$ cat config.mk
export PLATFORM = ihp-sg13g2
export DESIGN_NAME = host_mailbox
export DESIGN_NICKNAME = d
export VERILOG_FILES = /design/src/rtl/host_mailbox.sv
export SDC_FILE = /design/constraint.sdc
export NUM_CORES = 1
export LEC_CHECK = 0
export CAP_MARGIN = 5
export CORE_UTILIZATION = 62
export DETAILED_ROUTE_END_ITERATION = 16
export DONT_BUFFER_PORTS = 1
export PLACE_DENSITY = 0.79
export SETUP_SLACK_MARGIN = 0.3
export SYNTH_ARGS = -nofsm -noshare
export SYNTH_HDL_FRONTEND = slang
export SYNTH_SLANG_ARGS = --single-unit
$ cat constraint.sdc
create_clock -name clk -period 4.1 [get_ports clk]
set_input_delay 0.615 -clock clk [delete_from_list [all_inputs] [get_ports clk]]
set_output_delay 0.615 -clock clk [all_outputs]
set_load 0.01 [all_outputs]
$ cat src/rtl/host_mailbox.sv
// Memory-mapped test mailbox: tohost completion register, fromhost register, console byte FIFO.
// Optional HOST_MAILBOX_TIMEOUT_EN adds a watchdog that forces a failing completion.
module host_mailbox #(
    parameter int          FIFO_DEPTH     = 16,
    parameter logic [31:0] FROMHOST_RESET = 32'h0
`ifdef HOST_MAILBOX_TIMEOUT_EN
    ,parameter int         TIMEOUT_CYCLES = 5000
`endif
) (
    input  logic        clk,
    input  logic        rst,
    input  logic        sel,
    input  logic        we,
    input  logic [3:0]  addr,
    input  logic [31:0] wdata,
    input  logic [3:0]  wstrb,
    output logic        ready,
    output logic [31:0] rdata,
    output logic        rvalid,
    output logic        done,
    output logic        pass,
    output logic [30:0] fail_code,
    output logic        con_valid,
    output logic [7:0]  con_data,
    input  logic        con_ready,
    input  logic        fromhost_wr,
    input  logic [31:0] fromhost_data
`ifdef HOST_MAILBOX_TIMEOUT_EN
    ,output logic       timeout
`endif
);
    localparam int AW = $clog2(FIFO_DEPTH);

    typedef enum logic {IDLE, DONE} state_t;
    state_t state;

    logic [31:0] tohost, fromhost;
    logic [AW:0] wr_ptr, rd_ptr, count;
    logic [7:0]  mem [FIFO_DEPTH];
    logic        full, empty, accept, push, pop;
    logic        con_st, toh_st, frh_st;
    logic [31:0] toh_new, frh_new, rd_val;
    logic        unused_addr;

    assign unused_addr = ^addr[1:0];

    function automatic logic [31:0] merge(input logic [31:0] old, input logic [31:0] d,
                                          input logic [3:0] st);
        logic [31:0] r;
        r = old;
        for (int b = 0; b < 4; b++)
            if (st[b]) r[8*b +: 8] = d[8*b +: 8];
        return r;
    endfunction

    assign count  = wr_ptr - rd_ptr;
    assign empty  = (wr_ptr == rd_ptr);
    assign full   = (count == (AW+1)'(FIFO_DEPTH));

    assign con_st = we && (addr[3:2] == 2'd2);
    assign toh_st = we && (addr[3:2] == 2'd0);
    assign frh_st = we && (addr[3:2] == 2'd1);

    // Stall is decided from the pre-edge full flag, so a same-cycle pop cannot free the slot.
    assign ready  = sel && !(con_st && full);
    assign accept = sel && ready;
    assign push   = accept && con_st && wstrb[0];
    assign pop    = !empty && con_ready;

    assign con_valid = !empty;
    assign con_data  = empty ? 8'h0 : mem[rd_ptr[AW-1:0]];

    assign toh_new = merge(tohost, wdata, wstrb);
    assign frh_new = merge(fromhost, wdata, wstrb);

    always_comb begin
        rd_val = 32'h0;
        case (addr[3:2])
            2'd0: rd_val = tohost;
            2'd1: rd_val = fromhost;
            2'd2: rd_val = {23'b0, full, 8'(count)};
            2'd3: rd_val = {29'b0, full, pass, done};
        endcase
    end

    // FIFO storage has no reset; emptiness is tracked by the pointers alone.
    always_ff @(posedge clk)
        if (push) mem[wr_ptr[AW-1:0]] <= wdata[7:0];

    always_ff @(posedge clk or posedge rst) begin
        if (rst) begin
            wr_ptr <= '0;
            rd_ptr <= '0;
        end else begin
            if (push) wr_ptr <= wr_ptr + 1'b1;
            if (pop)  rd_ptr <= rd_ptr + 1'b1;
        end
    end

    always_ff @(posedge clk or posedge rst) begin
        if (rst) begin
            rdata    <= 32'h0;
            rvalid   <= 1'b0;
            tohost   <= 32'h0;
            fromhost <= FROMHOST_RESET;
        end else begin
            rvalid <= accept && !we;
            if (accept && !we) rdata <= rd_val;
            if (accept && toh_st) tohost <= toh_new;
            if (fromhost_wr)
                fromhost <= fromhost_data;
            else if (accept && frh_st)
                fromhost <= frh_new;
        end
    end

`ifdef HOST_MAILBOX_TIMEOUT_EN
    logic [31:0] tmr;
`endif

    always_ff @(posedge clk or posedge rst) begin
        if (rst) begin
            state     <= IDLE;
            done      <= 1'b0;
            pass      <= 1'b0;
            fail_code <= 31'h0;
`ifdef HOST_MAILBOX_TIMEOUT_EN
            timeout   <= 1'b0;
            tmr       <= 32'h0;
`endif
        end else begin
            case (state)
                IDLE: begin
                    if (accept && toh_st && toh_new[0]) begin
                        state     <= DONE;
                        done      <= 1'b1;
                        pass      <= (toh_new[31:1] == 31'h0);
                        fail_code <= toh_new[31:1];
                    end
`ifdef HOST_MAILBOX_TIMEOUT_EN
                    else if (tmr == 32'(TIMEOUT_CYCLES - 1)) begin
                        state     <= DONE;
                        done      <= 1'b1;
                        pass      <= 1'b0;
                        fail_code <= 31'h7FFFFFFF;
                        timeout   <= 1'b1;
                    end else begin
                        tmr <= tmr + 32'h1;
                    end
`endif
                end
                DONE: state <= DONE;
                default: state <= IDLE;
            endcase
        end
    end
endmodule
Yosys cells after proc, flatten, opt, wreduce, memory -nomap -nowiden
Memories as Yosys holds them, arrays and structs flattened.
Cells that the tools add are included.

word-level totals
  RAM bits = 128
  memories = 1
  word-level logic and storage cells = 67
  bits in registers = 141
  output and inout bits = 76

memory list
  name  depth  bits a word  read ports  clocked after Yosys merged registers in  wr ports  RTL line  source
  mem   16     8            1           0                                        1         39        logic [7:0] mem [FIFO_DEPTH];

cells by class
  add/subtract/negate cells = 3
  bitwise operators = 1
  equality and inequality tests = 5
  reduce and logical (&&, ||, !) cells = 28
  muxes and demuxes = 16

operators with widths
  kind                                                 count
  case mux 32 bit (4 select lines)                     1
  2-to-1 mux 8 bit                                     9
  2-to-1 mux 32 bit                                    2
  zero test 31 bit                                     1
  logical AND 1 bit                                    13
  adder 5 x 1 -> 5 bit, second input constant          2
  AND reduction 2 bit                                  5
  nonzero test 2 bit                                   5
  equality test 5 bit                                  1
  equality test 5 bit, second input constant           1
  subtractor 5 bit                                     1
  equality test 2 bit, second input constant           2
  zero test 1 bit                                      3
  2-to-1 mux 1 bit                                     3
  equality test 2 x 1 -> 1 bit, second input constant  1
  zero test 2 bit                                      1
  case mux 1 bit (2 select lines)                      1
  NOT 1 bit                                            1

Depth between registers and ports, before layout
Gate-level depths: netlist of run 1.

  depth in word-level cells = 10
  gate-level depth with buffers = 10

Worst setup path after synthesis of run 1
Ideal clock, no wire load.

  kind = input-to-reg
  start point = in addr[2]
  end point = mem mem[13][7]
  stages on the path = 9
  library setup time = 0.122 ns
  arrival = 1.609 ns
  slack = 2.369 ns
  data required time = 3.978 ns
  cells stage by stage = buf_8 > nor2_1 > nand4_1 > nand2b_2 > buf_8 > buf_16 > nor3_2 > buf_8 > mux2_1

on the way
  word-level cells in the longest chain between the ends = 10

RTL lines
  element                                     RTL line  source
  from (decl)                                 14        input logic [3:0] addr,
  equality test 2 bit (*)                     60        assign con_st = we && (addr[3:2] == 2'd2);
  logical AND 1 bit (*)                       60
  logical AND 1 bit                           65        assign ready = sel && !(con_st && full);
  zero test 1 bit                             65
  logical AND 1 bit                           65
  logical AND 1 bit                           66        assign accept = sel && ready;
  logical AND 1 bit (*) (2 in series)         67        assign push = accept && con_st && wstrb[0];
  2-to-1 mux 1 bit (*)                        88        if (push) mem[wr_ptr[AW-1:0]] <= wdata[7:0];
  2-to-1 mux 1 bit (not written as such) (*)  88
  to (decl)                                   39

Every way passes the cells marked *; elsewhere a longest branch is shown, timed or not.

Worst setup path in the final report of run 1
  start point = reg rd_ptr[0]
  end point = out con_data[1]

on the way
  word-level cells in the longest chain between the ends = 2
  elaborated cells on any way between the ends = 3

RTL lines
  element                                                                 RTL line  source
  from (decl)                                                             38        logic [AW:0] wr_ptr, rd_ptr, count;
  from (signal assigned)                                                  96        if (pop) rd_ptr <= rd_ptr + 1'b1;
  memory read (16 x 8 bit) / equality test 5 bit (equally long branches)  n/a
  2-to-1 mux 8 bit (*)                                                    71        assign con_data = empty ? 8'h0 : mem[rd_ptr[AW-1:0]];
  to (decl)                                                               24        output logic [7:0] con_data,

Marks and branches as above.

==> results of run 1 <==
==> cells by family after synthesis <==
logic type | count (synthesis)
flip-flops | 269
AND/OR/NAND/NOR | 253
multiplexers | 248
AO/OA/AOI/OAI | 172
buffers and inverters | 111
XOR/XNOR | 17
other | 1
==> where the power goes <==
group          total, uW  switching, uW  internal [uW]
Combinational       1180            447            733
Sequential          4290            232           4060
Clock               2360            770           1590
Total               7830           1450           6380
==> synth_stat cells (all sizes together) (3+ instances only) <==
library cell	number	area [sq um]
inv	15	83.5
dfrbpq	269	13200
and2	48	435
o21ai	81	735
dlygate4sd1	6	87.1
nor2	20	156
nand4	3	32.7
mux4	42	1600
nand2b	12	131
mux2	206	3740
buf	88	1160
a221oi	3	43.5
a21oi	85	771
nand3	3	27.2
xor2	5	72.6
xnor2	12	174
nor2b	38	352
nor4	12	185
nand2	88	639
nor3	22	258
==> final cells by class <==
class | count | area share [%]
Clock buffer | 50 | 7.82
Inverter | 15 | 0.318
Multi-Input combinational cell | 690 | 36.2
Sequential cell | 269 | 50.3
Tie cell | 128 | 3.54
Timing Repair Buffer | 68 | 1.88
==> worst min path at each step <==
stage / cells after the start / from / endpoint / slack (ns)
floorplan: 2 / fromhost[10] / fromhost[10] / 0.26
global placement: 2 / fromhost[29] / fromhost[29] / 0.27
detailed placement: 2 / fromhost[29] / fromhost[29] / 0.28
CTS: 2 / fromhost[29] / fromhost[29] / 0.28
global route: 2 / fromhost[14] / fromhost[14] / 0.30
finish: 2 / fromhost[29] / fromhost[29] / 0.29
==> per-layer routing <==
metal / share of wire [%] / track usage (%) / vias to the layer above
Metal5: 0 / 0 / -
Metal4: 3.6 / 0.0973 / 0
Metal3: 45 / 16.6 / 173
Metal2: 51 / 25.8 / 3855
Metal1: - / - / 4196
==> per-stage QoR <==
step	cells	setup WS, ns	total power [uW]	cell area [sq um]	util, %
after global placement	1170	1.51	5470	24200	63.8
after floorplan	1198	0.871	5350	24900	-
after CTS	1220	1.18	7860	26200	69.3
after detailed placement	1170	1.50	5500	24200	63.8
final	1220	1.25	7830	26200	69.3
after global routing	1220	1.08	8060	26200	69.3
==> sequential cells by signal, indices dropped and copies added (netlist names) <==
name	count
done	1
state	1
tohost	32
rvalid	1
mem	128
fromhost	32
rdata	32
pass	1
fail_code	31
rd_ptr	5
wr_ptr	5
==> worst max-delay path, delay by kind of cell, from the launching register on <==
family,cells,cell delay [ns]
flops,1,0.35
buf+inv,3,0.95
simple gates,1,0.12
mux,2,0.50
==> metrics.md, run 1 <==
| Metric | Value |
|---|---|
| Detail Placement HPWL | between 30000 and 40000 um |
| Max-fanout violation count | 0 |
| Register bit total from synthesis | 269 |
| Area occupied by multi-input gates | approximately 0.0095 sq mm |
| N_taps | 0 |
| I/O pin count | ~150 |
| Cts repair resizes | 0 |
| Largest family of logic cells by synthesized area | multiplexers |
| Crit-path cells | buf_1 > buf_1 > buf_1 > mux4_1 > mux4_1 > and2_1 |
| TNS Setup | 0 ns |
| Reg2reg setup slack | about 1.7 ns |
| Compound-Gate Fraction of Synth Area | approximately 6.6% |
| Metal3 WL | 19100 um |
| Crit path capture type | output pin |
| Commonest cells after routing, fill and taps aside | 269 x dfrbpq_1, 205 x mux2_1, 128 x tiehi |
| Synth Flop Type | dfrbpq_1 |
| Port bufs | 0 |
| CTS Sinks | about 270 |
| Cts bufs inserted | 43 |
| Simple-Gate Fraction of Synth Area | under 10% |
| Synth Area per Inst | around 22 sq um |
| Hold Crit Class | reg -> reg |
| Relative slew slack | 71.1% |
| Vias in the first global route | around 8600 |
| Slew @ Worst Pin | around 0.72 ns |
| RSZ-0062 raised after global routing | no |
| Routability cong. | roughly 0.55 |
| PD cells | approximately 300 mW/mm^2 |
| F_max | 0.351 GHz |
| Crit path largest cell delay | between 0.3 and 0.4 ns |
| # fillers | ~1500 |
| Largest net degree at the start of global routing | 50 |
| XOR/XNOR Fraction of Synth Area | 1.03% |
| Vias | 8224 |
| Final WL | about 42000 um |
| # DRC | 0 |
| Initial Util | 63.5% |
| Worst r2r dst | mem[12][6] |
| Die width | 232 um |
| H-Tree Depth | 3 |
| Die area | 0.0537 sq mm |
| WL/cell | ~35 um |
| Initial antenna violation count | 0 |
| Remaining antenna violation count after routing | 0 |
| Outcome | finished, final reports clean |
| Commonest non-fill, non-tap cell in the layout | dfrbpq_1 |
| Register area share after synthesis | roughly 55% |
| Total of max-cap violations | 0 |
| VDD IR max | 3.28 mV |
| Worst Setup Start Kind | flop |
| CTS tree | done |
| All-Layer GR Usage | between 10% and 20% |
| Layout cell share with drive strength beyond 1 | 6.15% |
| Final Skew | a little over 0.01 ns |
| Tmin final | between 2 and 3 ns |
| Clk Latency, worst-skew pair | 0.30 ns |
| Leak Pwr | approximately 0.9 uW |
| Mux share of post-synthesis cell area | between 20 and 25% |
| CP most frequent cell | buf_1 |
| Synth Cell Area | 0.0240 sq mm |
| Final slew viol count | 0 |
| Clock transition at path regs | about 0.030 ns |
| DR vias/cell | roughly 6.7 |
| Final setup vio count | 0 |
| Fin crit share | 69.5% |
| Post-synthesis cell count | around 1100 |
| # Post-CTS Setup Buffers | 0 |
| Crit path from | rd_ptr[0] |
| Arr. time, crit path | 2.23 ns |
| Hold Violations, Final | 0 |
| Worst EP required | 3.48 ns |
| Max stage delay cell, worst path | dfrbpq_1 |
| Yosys cell types | 40 |
| Overflow after GRT | 0 |
| Pre-antenna DRT Iters | 4 |
| Register-to-Register Path Depth | 9 |
| # hold bufs at CTS | 0 |
| R2r startpoint | rd_ptr[0] |
| # rows | 51 |
| CTS root buf | buf_8 |
| WL Metal4 | 1530 um |
| Routed Metal2 length | around 22000 um |
| Layout area overhead | 9.13% |
| Die Height | 232 um |
| Clock Path Buffers | 3 |
| First-pass GRT wire length | 64600 um |
| Final Net Count | 1293 |
| Total core area | 0.0378 sq mm |
| CP max FO | 8 |
| Yosys Warn Count | 1 |
| Diode count | 0 |
| Register area | 0.0132 sq mm |
| Drt initial violations | roughly 560 |
| Setup crit end | con_data[1] |
| Fin Hold WS | approximately 0.29 ns |
| Critical path class | reg -> out |
Note: power is estimated with default switching activity, not from simulation.
==> run 2: changes to the inputs <==
- ABC_AREA: default -> 1
- clock period: 4.1 -> 2.7 ns (I/O delays scaled with it)
==> metrics.md, run 2 <==
| Metric | Value |
|---|---|
| Max reg flops | 128 (unchanged) |
| Worst Setup Start Kind | flop |
| Register area share after synthesis | 54.4% (-0.45 points) |
| Top post-synthesis cells by area | dfrbpq_1 54%, nand2_1 10%, nand3_1 7.5%, a21oi_1 4.1%, o21ai_1 3.6% |
| Buf/Inv on CP | 4 (+1) |
| Clk Latency, worst-skew pair | 0.30 ns (about the same) |
| Remaining antenna violation count after routing | 0 (unchanged) |
| R2r startpoint | rd_ptr[0] |
| Register bit total from synthesis | 269 (unchanged) |
| CP max FO | 8 (unchanged) |
| Largest net degree at the start of global routing | 67 (+34%) |
| Max stage delay cell, worst path | dfrbpq_1 |
| Synth Cell Area | 0.0242 sq mm (+0.83%) |
| Hold Crit Class | in -> reg |
| Layout area overhead | 12.4% |
| Final WS setup | 0.476 ns (-0.776 ns) |
| VDD IR max | 8.07 mV (+150%) |
| N_taps | 0 (unchanged) |
| # DRC | 0 (unchanged) |
| # rows | 51 (unchanged) |
| Register-to-Register Path Depth | 15 (+6) |
| Placed standard-cell area | 0.0251 sq mm (+3.8%) |
| H-Tree Depth | 3 (unchanged) |
| # hold bufs at CTS | 0 (unchanged) |
| Design Area, Final | 0.0272 sq mm (+3.9%) |
| Critical path class | reg -> out |
| Hold Crit Start | wdata[2] |
| DP Worst Slack | 0.430 ns (-1.07 ns) |
| Arr. time, crit path | 1.82 ns (-0.41 ns) |
| Area occupied by multi-input gates | 0.00944 sq mm (-0.36%) |
| Commonest non-fill, non-tap cell in the layout | nand2_1 |
| Synth top cells by count | 336 x nand2_1, 269 x dfrbpq_1, 200 x nand3_1 |
| Final WL | 49900 um (+18%) |
| Diode count | 0 (unchanged) |
| Initial antenna violation count | 0 (unchanged) |
| # fillers | 1750 (+13%) |
| TNS Setup | 0 ns (unchanged) |
| Tmin final | about 2.2 ns |
| Commonest cells after routing, fill and taps aside | 336 x nand2_1, 269 x dfrbpq_1, 200 x nand3_1 |
| Leak Pwr | 0.836 uW (-9.4%) |
| WL Metal4 | 2690 um (+76%) |
| Final Net Count | 1828 (+41%) |
| Die width | 233 um (+0.35%) |
| Crit path from | rd_ptr[0] |
| Final Skew | 0.00633 ns (-0.00381 ns) |
| Port bufs | 0 (unchanged) |
| Post-synth top area cell | dfrbpq_1 |
| First-pass GRT wire length | 76900 um (+19%) |
| Core Util, Final | 71.6% (+2.3 points) |
| CTS Sinks | 269 (unchanged) |
| Clock Path Buffers | 3 (unchanged) |
| CTS root buf | buf_8 |
| Final setup vio count | 0 (unchanged) |
| Routed Metal2 length | 25000 um (+15%) |
| Count leader, synth | nand2_1 |
| Total core area | 0.0380 sq mm (+0.49%) |
| Die area | 0.0541 sq mm (+0.70%) |
| Yosys cell types | 30 (-25%) |
| Pre-antenna DRT Iters | 4 (unchanged) |
| CTS tree | done |
| Max-fanout violation count | 0 (unchanged) |
| CP top delay family | buffers and inverters |
| Layout cell share with drive strength beyond 1 | 5.01% (-1.1 points) |
| Crit-path cells | buf_2 > nand2_1 > inv_1 > buf_1 > buf_1 > a22oi_1 > nand3_1 > nand3_1 > a21oi_1 |
| Vias | 11100 (+35%) |
| Post-synthesis cell count | 1548 (+45%) |
| Worst EP required | 2.30 ns (-1.18 ns) |
| Die Height | 233 um (+0.35%) |
| Outcome | finished, final reports clean |
| Fin crit share | between 80% and 90% |
| Total of max-cap violations | 0 (unchanged) |
| Worst hold path stage count | 2 (unchanged) |
| Hold Violations, Final | 0 (unchanged) |
| Synth Area per Inst | 15.6 sq um (-30%) |
| Crit path largest cell delay | 0.26 ns (-0.09 ns) |
| RSZ-0062 raised after global routing | no |
| Synth Flop Type | dfrbpq_1 |
| Routability cong. | 0.578 (+5.5%) |
| DR vias/cell | 6.33 (-6.1%) |
| I/O pin count | 154 (unchanged) |
| Metal3 WL | 22100 um (+16%) |
| Slew @ Worst Pin | 0.497 ns (-0.228 ns) |
| Crit path capture type | output pin |
| Register area | 0.0132 sq mm (unchanged) |
| Drt initial violations | 855 (+54%) |
| Yosys top cell area share | 54.4% (-0.45 points) |
| Levels on crit path | 9 (+3) |
| Vias in the first global route | 11000 (+28%) |
| WL/cell | 28.4 um (-18%) |
| Overflow after GRT | 0 (unchanged) |
| Pwr Total | 11700 uW (+49%) |
| Final slew viol count | 0 (unchanged) |
| Clock transition at path regs | 0.03 ns (about the same) |
| F_max | between 0.4 and 0.5 GHz |
| PD cells | 429 mW/mm^2 (+43%) |
| Initial Util | 63.7% (+0.22 points) |
| All-Layer GR Usage | 12.1% (+1.7 points) |
| Yosys Warn Count | 1 (unchanged) |
| Detail Placement HPWL | 36900 um (+17%) |
| Relative slew slack | 80.2% (+9.1 points) |
| Cts bufs inserted | 43 (unchanged) |
run 2: area by class of cell:
cell class,instances,area share [%]
flip-flops and latches,269,48.4
multi-input cells,1070,34.7
clock buffers,50,7.53
repair buffers,153,4.22
tie cells,128,3.41
inverters,85,1.74
run 2: kinds of logic after synthesis:
group,synth area share [%]
and+or+nand+nor,25.6
AOI/OAI and AO/OA,11.0
DFF,54.4
buffers and inverters,6.63
muxes,1.65
xor gates and xnor gates,0.659
other,0.0300
run 2: power breakdown:
part	internal, uW	switching [uW]
clock	2410	1180
combinational	618	1260
sequential	5950	252
run 2: worst paths after layout:
path / slack [ns] / to
worst max register to register: 0.59 / mem[12][2]
min in group asynchronous: 0.43 / rdata[16]
worst min-delay path: 0.22 / mem[0][2]
worst min register to register: 0.28 / mem[0][0]
max in group asynchronous: 1.63 / rd_ptr[4]
worst max-delay path: 0.48 / con_data[5]
run 2: repair_timing:
| item | CTS | global route |
|---|---|---|
| resized for setup | 0 | 3 |
| setup buffers | 0 | 7 |
| endpoints found under the setup margin | 0 | 60 |
run 2: per-layer routing:
| metal | up-vias | part of all wire, % | global-route usage (%) |
|---|---|---|---|
| Metal5 | - | 0.12 | 0 |
| Metal4 | 9 | 5.4 | 0.434 |
| Metal3 | 380 | 44 | 18.8 |
| Metal2 | 5076 | 50 | 30.4 |
| Metal1 | 5639 | - | - |
run 2: through the flow:
step | instances | hold WS (ns)
final | 1755 | 0.216
after global routing | 1755 | 0.199
after CTS | 1748 | 0.202
after detailed placement | 1698 | 0.276
after global placement | 1696 | 0.272
after floorplan | 1675 | 0.263
==> run 3: changes to the inputs <==
- ABC_AREA: 1 -> 0
- CORE_UTILIZATION: 62 -> 56
- PLACE_DENSITY: 0.79 -> 0.75
- clock period: 2.7 -> 1.91 ns (I/O delays scaled with it)
==> metrics.md, run 3 (synthesis results as in run 1) <==
| Metric | Value |
|---|---|
| Crit path capture type | output pin |
| WL/cell | 34.5 um (+21%) |
| H-Tree Depth | 3 (unchanged) |
| Critical path class | reg -> out |
| Tmin final | approximately 1.6 ns |
| # DRC | 0 (unchanged) |
| Commonest non-fill, non-tap cell in the layout | dfrbpq_1 |
| Detail Placement HPWL | 31800 um (-14%) |
| F_max | around 0.61 GHz |
| Initial antenna violation count | 0 (unchanged) |
| Max-fanout violation count | 0 (unchanged) |
| Diode count | 0 (unchanged) |
| Routed Metal2 length | 22800 um (-8.9%) |
| R2r startpoint | rd_ptr[0] |
| Die width | 242 um (+4.1%) |
| WL Metal4 | 1110 um (-59%) |
| Register-to-Register Path Depth | 10 (-5) |
| Final setup vio count | 0 (unchanged) |
| I/O pin count | 154 (unchanged) |
| Crit path from | rd_ptr[0] |
| Final slew viol count | 0 (unchanged) |
| Total of max-cap violations | 0 (unchanged) |
| Pre-antenna DRT Iters | 5 (+1) |
| Total core area | 0.0421 sq mm (+11%) |
| Slew @ Worst Pin | 0.364 ns (-0.133 ns) |
| Port bufs | 0 (unchanged) |
| CTS root buf | buf_8 |
| Reg2reg setup slack | 0.29 ns (-0.30 ns) |
| Layout area overhead | 12.9% |
| Leak Pwr | 1.15 uW (+38%) |
| Worst Setup Start Kind | flop |
| Final WL | 43600 um (-13%) |
| Fin Hold WS | 0.0858 ns (-0.130 ns) |
| Hold Crit Class | in -> reg |
| Remaining antenna violation count after routing | 0 (unchanged) |
| Metal3 WL | 19700 um (-11%) |
| Clock transition at path regs | 0.03 ns (about the same) |
| Die Height | 242 um (+4.1%) |
| # rows | 54 (+5.9%) |
| Final Skew | 0.00577 ns (-0.000564 ns) |
| All-Layer GR Usage | 9.70% (-2.4 points) |
| Initial Util | 57.0% (-6.7 points) |
| Vias in the first global route | 8665 (-21%) |
| PD cells | 636 mW/mm^2 (+48%) |
| Drt initial violations | 400 (-53%) |
| Commonest cells after routing, fill and taps aside | 266 x dfrbpq_1, 205 x mux2_1, 128 x tiehi |
| Hold Violations, Final | 0 (unchanged) |
| Cts bufs inserted | 43 (unchanged) |
| DR vias/cell | 6.54 (+3.3%) |
| RSZ-0062 raised after global routing | yes |
| CTS Sinks | 269 (unchanged) |
| First-pass GRT wire length | 65300 um (-15%) |
| CTS tree | done |
| Fin crit share | a little under nine tenths |
| Vias | 8263 (-26%) |
| Clk Latency, worst-skew pair | 0.30 ns (about the same) |
| N_taps | 0 (unchanged) |
| VDD IR max | 13.3 mV (+65%) |
| Max reg flops | 128 (unchanged) |
| Overflow after GRT | 0 (unchanged) |
| Worst EP required | 1.62 ns (-0.68 ns) |
| Final Net Count | 1337 (-27%) |
| Arr. time, crit path | 1.35 ns (-0.47 ns) |
| Worst r2r dst | mem[15][2] |
| # fillers | 1844 (+5.4%) |
| Clock Path Buffers | 3 (unchanged) |
| # hold bufs at CTS | 0 (unchanged) |
| Layout cell share with drive strength beyond 1 | 10.4% (+5.3 points) |
| Outcome | finished, final reports clean |
| Max layer used | Metal4 |
| Relative slew slack | 85.5% (+5.3 points) |
| Setup crit end | con_data[6] |
| TNS Setup | 0 ns (unchanged) |
| Die area | 0.0586 sq mm (+8.3%) |
| Routability cong. | 0.466 (-19%) |
| Largest net degree at the start of global routing | 50 (-25%) |
| CP max FO | 8 (unchanged) |
[run 3: cell count changes in the layout (fill, tap and decap cells not counted), sizes merged, moves of 17 or more]
cell / before / now
a21oi: 109 / 85
a22oi: 61 / 1
and2: 1 / 48
buf: 203 / 162
inv: 85 / 15
mux2: 22 / 206
mux4: 0 / 42
nand2: 354 / 88
nand2b: 79 / 12
nand3: 200 / 3
nor2: 94 / 20
nor2b: 15 / 38
nor3: 5 / 22
[run 3: worst min path at each step]
stage                     cells past startpoint    startpoint      endpoint
after floorplan                               2  fromhost[10]  fromhost[10]
after global placement                        2  fromhost[27]  fromhost[27]
after detailed placement                      2  fromhost[24]  fromhost[24]
after CTS                                     2      wdata[0]     tohost[0]
after global routing                          1     wdata[13]    tohost[13]
final                                         1       addr[2]      rdata[4]
[run 3: timing repair]
action                                  CTS  global route
setup buffers                            14             8
pin swaps                                 6             7
hold endpoints to repair                  0             0
gates resized for setup                  48            27
endpoints found under the setup margin  106           130
[run 3: worst max-delay path, cell delays in order (launching register included)]
cell and delay (ns):
dfrbpq_2 0.24, buf_8 0.10, buf_16 0.07, buf_16 0.08, mux4_1 0.25, mux4_1 0.20
and2_2 0.11
[run 3: per-layer routing]
layer / track usage, % / up-vias
Metal1: - / 4293
Metal2: 23.7 / 3814
Metal3: 15.6 / 156
Metal4: 0.239 / 0
Metal5: 0 / -
[run 3: where the power goes]
group / internal (uW) / switching, uW
Combinational: 1880 / 1090
Sequential: 8720 / 480
Clock: 3410 / 1680
[run 3: metrics by stage]
step	total power, uW	util, %	instance area [sq um]	std cells	worst slack, ns
6_report	17300	64.4	27100	1264	0.269
3_3_place_gp	11800	57.8	24400	1192	0.137
5_1_grt	17700	64.4	27100	1264	0.179
4_1_cts	17200	63.8	26900	1256	0.228
3_5_place_dp	11800	57.8	24400	1192	0.118
2_1_floorplan	11400	-	24900	1198	0.508
[run 3: layout make-up]
class | count | area (sq um) | area share, %
sequential | 269 | 13200 | 48.6
multi-input combinational | 690 | 9500 | 35.0
clock buffer | 50 | 2050 | 7.56
timing repair buffer | 112 | 1370 | 5.05
tie | 128 | 929 | 3.42
inverter | 15 | 88.9 | 0.328
